## config.mk

```make
export PLATFORM = ihp-sg13g2
export DESIGN_NAME = uart_receiver
export DESIGN_NICKNAME = d
export VERILOG_FILES = /design/src/rtl/uart_receiver.sv
export SDC_FILE = /design/constraint.sdc
export NUM_CORES = 1
export LEC_CHECK = 0
export ABC_AREA = 0
export BUFFER_PORTS_ARGS = -buffer_cell sg13g2_buf_2
export CAP_MARGIN = 25
export CORE_ASPECT_RATIO = 1.1
export CORE_MARGIN = 20
export CORE_UTILIZATION = 66
export DETAILED_ROUTE_END_ITERATION = 8
export PLACE_DENSITY = 0.88
export RECOVER_POWER = 50
export SLEW_MARGIN = 30
export SYNTH_ARGS = -nofsm -noshare
export SYNTH_HDL_FRONTEND = slang
export SYNTH_SLANG_ARGS = --single-unit
```

## constraint.sdc

```tcl
create_clock -name clk -period 4.8 [get_ports clk]
set_clock_uncertainty 0.1 [all_clocks]
set_input_delay 0.24 -clock clk [delete_from_list [all_inputs] [get_ports clk]]
set_output_delay 0.24 -clock clk [all_outputs]
set_load 0.01 [all_outputs]
```

## src/rtl/uart_receiver.sv

```systemverilog
// uart_receiver: recovers one UART frame (start, LSB-first payload, stop) and presents it in parallel
//   clk, rst            : clock, async active-high reset
//   rx                  : serial line, idle high, asynchronous
//   msg_select          : 0 raw MSG_SIZE-bit payload, 1 coded CODED_MSG_SIZE-bit payload
//   baud_select         : 0 1200 baud, 1 2400 baud
//   rx_data, rx_coded   : last good payload (zero-extended) and its msg_select
//   data_valid          : 1-cycle pulse when rx_data/rx_coded update
//   frame_error         : 1-cycle pulse when the stop bit is sampled low
module uart_receiver #(
  parameter int CLK_FREQ = 27000000,
  parameter int BAUD_RATE_2400 = 2400,
  parameter int BAUD_RATE_1200 = 1200,
  parameter int MSG_SIZE = 6,
  parameter int STEP = 0,
  localparam int CODED_MSG_SIZE = 2 * (MSG_SIZE + 2 * (2 * STEP + 1))
) (
  input  logic clk,
  input  logic rst,
  input  logic rx,
  input  logic msg_select,
  input  logic baud_select,
  output logic [CODED_MSG_SIZE-1:0] rx_data,
  output logic rx_coded,
  output logic data_valid,
  output logic frame_error
);
  localparam logic [31:0] TPB_FAST = 32'(CLK_FREQ / BAUD_RATE_2400);
  localparam logic [31:0] TPB_SLOW = 32'(CLK_FREQ / BAUD_RATE_1200);
  localparam int IW = $clog2(CODED_MSG_SIZE + 1);
  localparam logic [CODED_MSG_SIZE:0] ONE = 1;
  typedef enum logic [2:0] {IDLE, START, DATA, STOP, BRK} state_t;
  state_t state, state_n;
  logic rx_meta, rxs, sample, last_bit, coded_q;
  logic [31:0] tick_cnt, tpb, limit;
  logic [IW-1:0] bit_idx, len;
  logic [CODED_MSG_SIZE-1:0] shift, mask;
  // the start bit is checked at its middle, so every later sample lands mid-bit
  assign limit = state == START ? tpb >> 1 : tpb;
  assign sample = tick_cnt == limit - 32'd1;
  assign last_bit = bit_idx == len - IW'(1);
  assign mask = CODED_MSG_SIZE'((ONE << len) - ONE);
  always_comb begin
    state_n = IDLE;
    case (state)
      IDLE:    state_n = rxs ? IDLE : START;
      START:   state_n = !sample ? START : rxs ? IDLE : DATA;
      DATA:    state_n = sample && last_bit ? STOP : DATA;
      STOP:    state_n = !sample ? STOP : rxs ? IDLE : BRK;
      BRK:     state_n = rxs ? IDLE : BRK;
      default: state_n = IDLE;
    endcase
  end
  always_ff @(posedge clk or posedge rst) begin
    if (rst) state <= IDLE;
    else state <= state_n;
  end
  always_ff @(posedge clk or posedge rst) begin
    if (rst) begin
      rx_meta <= 1'b1;
      rxs <= 1'b1;
      tick_cnt <= '0;
      tpb <= '0;
      len <= '0;
      bit_idx <= '0;
      shift <= '0;
      coded_q <= 1'b0;
      rx_data <= '0;
      rx_coded <= 1'b0;
      data_valid <= 1'b0;
      frame_error <= 1'b0;
    end else begin
      rx_meta <= rx;
      rxs <= rx_meta;
      data_valid <= state == STOP && sample && rxs;
      frame_error <= state == STOP && sample && !rxs;
      tick_cnt <= (state inside {START, DATA, STOP}) && !sample ? tick_cnt + 32'd1 : '0;
      if (state == IDLE && !rxs) begin
        tpb <= baud_select ? TPB_FAST : TPB_SLOW;
        len <= msg_select ? IW'(CODED_MSG_SIZE) : IW'(MSG_SIZE);
        coded_q <= msg_select;
      end
      if (state == START && sample) begin
        bit_idx <= '0;
        shift <= '0;
      end
      if (state == DATA && sample) begin
        shift <= shift | (CODED_MSG_SIZE'(rxs) << bit_idx);
        bit_idx <= bit_idx + IW'(1);
      end
      if (state == STOP && sample && rxs) begin
        rx_data <= shift & mask;
        rx_coded <= coded_q;
      end
    end
  end
endmodule
```

==> metrics.yaml, run 1 <==
min_to: "len[4]$_DFFE_PP0P_"
grt_pass1_vias: 3622
grt_most_used_layer: "Metal2"
synth_nets: 518
wl_um: 13900
status: "finished, violations left"
finalSetupViolCount: 0
worstSetupPathType: "reg -> reg"
synthCells: 513
grt_pass1_wl_um: 22300
gr-total-overflow: 0
hp-class: "in -> reg"
vias: 3730
cts_max_level: 4
cts_root_buf: "buf_4"
synth_common_cells: "dfrbpq_1, nor2_1, a21oi_1, nand3_1, and2_1"
final_net_count: 558
synth_area_per_cell_um2: 16.3
dieArea_um2: 23300
crit_arrival_ps: 2760
diodes: 0
num_rows: 30
cp.required_ps: 4920
seq_area_frac_synth: 0.480
whs_path_depth: 3
clk_pin_slew_worst_paths_ps: 30
hold_path_startpoint: "msg_select"
grt_setup_unrepaired: "false"
area_growth_pct: 5.35
routedWlPerCell_um: 24.5
reg2reg_from: "tpb[13]$_DFFE_PP0P_"
ios: 24
grtUsagemetal3: 0.108
yosys_warnings: 1
hold_viol: 0
port-buffer-count: 23
vias_per_cell: 6.60
violations: "max-fanout violations"
drc: 0
drive_above_1_share: 0.0513
clkLatencyLatePin_ps: 340
place_ws_ps: 2220
worstSetupEndpointType: "flop"
yosysTopAreaCell: "dfrbpq_1"
cap_violations: 0
start_util: 0.690
tightest_slew_ps: 475
whs_ps: 12.7
max_freq_ghz: 0.378
synth_area_um2: 8370
grt_max_degree: 17
grt_use_metal2: 0.246
cts_buffer_depth: 2
grtUsagemetal4: 0.00267
nFillCells: 520
reg2reg_slack_ps: 2150
setup_ws_ps: 2150
coreArea_um2: 12100
slew_headroom: 0.810
vdd_drop_max_mv: 1.84
antenna_found_initial: 0
cp_max_fo: 8
cts_sinks: 82
firstDrtPassIters: 4
p_leak_nw: 261
place_congestion: 0.477
drv_fanout: 1
cts_buffers: 17
cts_tree: "done"
synth_seq_cells: 82
synthFlopType: "dfrbpq_1"
die_x_um: 147
die_y_um: 158
period_share: 0.551
r2r_cells: 12
ys_types: 35
synth_area_leaders: "dfrbpq_1, nor2_1, mux2_1, a21oi_1, nand3_1"
grt.total_usage: 0.0840
cp-start-kind: "flop"
setup_tns_ps: 0
reg2reg_to: "tick_cnt[1]$_DFF_PP0_"
dpl.hpwl_um: 10400
period_needed_ps: 2650
drv_slew: 0
cts_resized: 0
powerDensity_nw_per_um2: 182
ant_nets: 0
drt_iter0_drc: 309
synth_top_area_share: 0.480
taps: 0
[per-layer routing]
metal | wire, um | up-vias
Metal5 | 0 | -
Metal4 | 891 | 0
Metal3 | 5150 | 167
Metal2 | 7830 | 1663
Metal1 | - | 1900
[stage by stage]
| stage | area, um2 | power [mW] | util | instances |
|---|---|---|---|---|
| 2_1_floorplan | 8370 | 1.14 | - | 513 |
| 3_3_place_gp | 8360 | 1.15 | 0.688 | 532 |
| 3_5_place_dp | 8360 | 1.16 | 0.688 | 532 |
| 4_1_cts | 8860 | 1.61 | 0.730 | 565 |
| 5_1_grt | 8820 | 1.65 | 0.727 | 565 |
| 6_report | 8820 | 1.60 | 0.727 | 565 |
[logic make-up (layout without fill, tap and decap cells)]
group,Yosys count,in the layout,synth area share
compound gates,61,61,0.0726
flops,82,82,0.480
buf+inv,59,111,0.0711
mux,20,20,0.0433
xor+xnor,33,33,0.0572
simple gates,258,258,0.276
[worst max-delay path by stage]
stage                                   start                     end  slack, ps  cells after the start
after detailed placement  tpb[13]$_DFFE_PP0P_   tick_cnt[1]$_DFF_PP0_       2220                     12
after global placement    tpb[13]$_DFFE_PP0P_   tick_cnt[2]$_DFF_PP0_       2310                     12
after CTS                 tpb[13]$_DFFE_PP0P_   tick_cnt[1]$_DFF_PP0_       2200                     12
after floorplan                           rst  bit_idx[0]$_DFFE_PP0P_       2830                      1
after global routing      tpb[13]$_DFFE_PP0P_   tick_cnt[1]$_DFF_PP0_       1980                     12
final                     tpb[13]$_DFFE_PP0P_   tick_cnt[1]$_DFF_PP0_       2150                     12
[cell type report]
type                            instances  area [um2]  area share
Sequential cell                        82        4020       0.455
Multi-Input combinational cell        372        3760       0.426
Timing Repair Buffer                   62         475      0.0539
Clock buffer                           17         392      0.0444
Inverter                               18        99.8      0.0113
Clock inverter                         14        76.2     0.00864
[placed cells by master (no fill, tap or decap), types with 6 or more instances in the layout]
cell type   n
nand4_1    15
a221oi_1    7
buf_1      56
and2_1     26
nor4_1     11
xnor2_1    15
dfrbpq_1   82
nor3_1     22
buf_8      16
nand2_1    25
a21oi_1    31
nand3_1    29
or2_1       6
inv_1      31
or3_1       7
o21ai_1    17
mux2_1     20
xor2_1     18
nand2b_1   12
nor2_1     82
[state kept, by name, indices dropped and copies added, names as in the netlist]
name / flops
len: 2
state: 3
rxs: 1
rx_meta: 1
data_valid: 1
frame_error: 1
shift: 16
rx_data: 16
tick_cnt: 32
tpb: 3
rx_coded: 1
bit_idx: 5
[power breakdown]
part	total (mW)	internal, mW	switching, mW
clock network	0.447	0.260	0.187
registers	0.995	0.967	0.0283
logic	0.161	0.0666	0.0942
total	1.60	1.29	0.309
[critical path: stages, from the launching register on]
cell and delay [ps]:
dfrbpq_1 240, buf_1 150, or2_1 160, nor4_1 200
nor2_1 80, a221oi_1 130, nand4_1 220, nor3_1 360
or3_1 240, buf_1 180, buf_1 190, buf_1 190
nor2_1 70
[timing repair]
action / 4_1_cts / 5_1_grt
hold endpoints to repair: 2 / 0
setup buffers: 0 / 0
hold buffers: 2 / 0
Note: power is estimated with default switching activity, not from simulation.
==> run 2, diff against run 1 <==
--- a/config.mk
+++ b/config.mk
@@ -10,9 +10,9 @@
 export CAP_MARGIN = 25
 export CORE_ASPECT_RATIO = 1.1
 export CORE_MARGIN = 20
-export CORE_UTILIZATION = 66
+export CORE_UTILIZATION = 61
 export DETAILED_ROUTE_END_ITERATION = 8
-export PLACE_DENSITY = 0.88
+export PLACE_DENSITY = 0.82
 export RECOVER_POWER = 50
 export SLEW_MARGIN = 30
 export SYNTH_ARGS = -nofsm -noshare
==> constraint.sdc (replaced) <==
create_clock -name clk -period 2.57 [get_ports clk]
set_clock_uncertainty 0.1 [all_clocks]
set_input_delay 0.1285 -clock clk [delete_from_list [all_inputs] [get_ports clk]]
set_output_delay 0.1285 -clock clk [all_outputs]
set_load 0.01 [all_outputs]
==> run 2 against run 1 <==
  * The run still ends with max-fanout violations unresolved
  * Maximum frequency is 15% higher
  * Sequential power is 87% higher
  * Highest routed layer is now Metal5
  * Largest power group unchanged
  * Die area increased by 6.0%
  * Clock-buffer cell count is the same
  * Global-route usage decreased by 0.48 points
  * Combinational power up 86%
==> metrics.yaml, run 2 (synthesis results as in run 1) <==
cap_violations: 0  # unchanged
p_leak_nw: 308  # +18%
cts_buffers: 17  # unchanged
cp-start-kind: "flop"
layout_common_cells: "nor2_1, dfrbpq_1, buf_1"
slew_headroom: 0.841  # +0.0303
violations: "max-fanout violations"
fin_cells: 574  # +1.6%
routedWlPerCell_um: 24.1  # -1.7%
cts_setup_buffers: 0  # unchanged
drv_slew: 0  # unchanged
firstDrtPassIters: 4  # unchanged
placed_cells: 539  # +1.3%
vias: 3736  # +0.16%
grt_max_degree: 17  # unchanged
crit_path_top_delay_cell: "nor4_2"
clkLatencyLatePin_ps: 340  # about the same
cts_resized: 0  # unchanged
min_to: "rxs$_DFF_PP1_"
largest_reg_flops: 32  # unchanged
dpl.hpwl_um: 10300  # -0.91%
dieArea_um2: 24700  # +6.0%
postCtsHoldBufs: 4  # +2
drv_fanout: 1  # unchanged
whs_path_depth: 0  # -3
grt_setup_unrepaired: "false"
ios: 24  # unchanged
vdd_drop_max_mv: 4.14  # +130%
hold_viol: 0  # unchanged
wl_um: 13800  # -0.17%
crit_top_cell: "buf_1"
reg2reg_slack_ps: 260  # -1890 ps
tightest_slew_ps: 399  # -76.0 ps
period_needed_ps: 2310  # -336 ps
cts_max_level: 4  # unchanged
drt_iter0_drc: 282  # -8.7%
setup_ws_ps: 261  # -1890 ps
cts_tree: "done"
hp-class: "reg -> reg"
clk_pin_slew_worst_paths_ps: 30  # about the same
regMostFlops: "tick_cnt"
coreArea_um2: 13000  # +7.5%
num_rows: 31  # +3.3%
reg2reg_from: "tpb[13]$_DFFE_PP0P_"
powerDensity_nw_per_um2: 336  # +85%
max_freq_ghz: 0.433  # +15%
die_y_um: 163  # +3.0%
diodes: 0  # unchanged
crit_arrival_ps: 2430  # -330 ps
cp-startpoint: "tpb[13]$_DFFE_PP0P_"
gr-total-overflow: 0  # unchanged
drive_above_1_share: 0.0505  # -0.000805
die_x_um: 152  # +2.9%
start_util: 0.642  # -0.0482
finalSetupViolCount: 0  # unchanged
reg2reg_to: "rx_data[1]$_DFFE_PP0P_"
drc: 0  # unchanged
ant_nets: 0  # unchanged
r2r_cells: 11  # -1
grt.total_usage: 0.0792  # -0.00480
cts_sinks: 82  # unchanged
cts_buffer_depth: 2  # unchanged
grt_pass1_vias: 3595  # -0.75%
cp.required_ps: 2690  # -2230 ps
period_share: 0.898  # +0.347
grt_pass1_wl_um: 22700  # +2.0%
place_congestion: 0.497  # +4.2%
cts_root_buf: "buf_4"
area_growth_pct: 6.35
antenna_found_initial: 0  # unchanged
port-buffer-count: 23  # unchanged
hold_path_startpoint: "rx_meta$_DFF_PP1_"
setup_tns_ps: 0  # unchanged
path_cells: "buf_1, buf_1, inv_1, a21oi_1, a21oi_1, nor2_1, nand4_1, nor4_2, nand2_2, buf_1, mux2_1"
taps: 0  # unchanged
place_ws_ps: 288  # -1930 ps
utilization: 0.682  # -0.0443
cp_max_fo: 8  # unchanged
vias_per_cell: 6.51  # -1.4%
final_net_count: 567  # +1.6%
worstSetupPathType: "reg -> reg"
cp_slowest_stage_delay_ps: 290  # -70 ps
status: "finished, violations left"
largestRegisters: "tick_cnt: 32 flops, rx_data: 16 flops, shift: 16 flops"
worstSetupEndpointType: "flop"
==> run 2: cell count changes in the layout (fill, tap and decap cells not counted), sizes merged <==
cell,change
buf,+7
dlygate4sd3,+2
==> run 2: worst max path at each step <==
stage | endpoint | slack, ps
after floorplan | bit_idx[0]$_DFFE_PP0P_ | 710
after global placement | rx_data[0]$_DFFE_PP0P_ | 410
after detailed placement | rx_data[4]$_DFFE_PP0P_ | 290
after CTS | rx_data[6]$_DFFE_PP0P_ | 280
after global routing | rx_data[3]$_DFFE_PP0P_ | 110
final | rx_data[1]$_DFFE_PP0P_ | 260
==> run 2: layout make-up <==
cell class | count | area [um2]
Multi-Input combinational cell | 372 | 3760
Inverter | 18 | 99.8
Sequential cell | 82 | 4020
Clock inverter | 14 | 76.2
Clock buffer | 17 | 392
Timing Repair Buffer | 71 | 559
Fill cell | 614 | 4140
==> run 2: report_power, final <==
group | switching, mW | internal [mW] | total [mW]
logic | 0.172 | 0.127 | 0.299
clock network | 0.346 | 0.486 | 0.832
registers | 0.0536 | 1.81 | 1.86
==> run 2: metal layers <==
| layer | global-route usage | wire (um) | vias up |
|---|---|---|---|
| Metal4 | 0.00303 | 793 | 6 |
| Metal2 | 0.228 | 7870 | 1657 |
| Metal1 | - | - | 1915 |
| Metal3 | 0.104 | 5150 | 158 |
| Metal5 | 0 | 32 | - |
==> run 2: metrics by stage <==
step | hold WS (ps) | cell area, um2 | power [mW]
after floorplan | 79.3 | 8370 | 2.12
after global placement | 85.4 | 8410 | 2.15
after detailed placement | 84.8 | 8410 | 2.16
after CTS | 94.6 | 8940 | 3.00
after global routing | 99.9 | 8910 | 3.09
final | 94.2 | 8910 | 2.99
==> run 2: critical path, delay by kind of cell (launching register included) <==
kind / cells / cell delay (ps)
compound gates: 2 / 300
buf+inv: 4 / 640
flops: 1 / 180
mux: 1 / 170
simple gates: 4 / 820
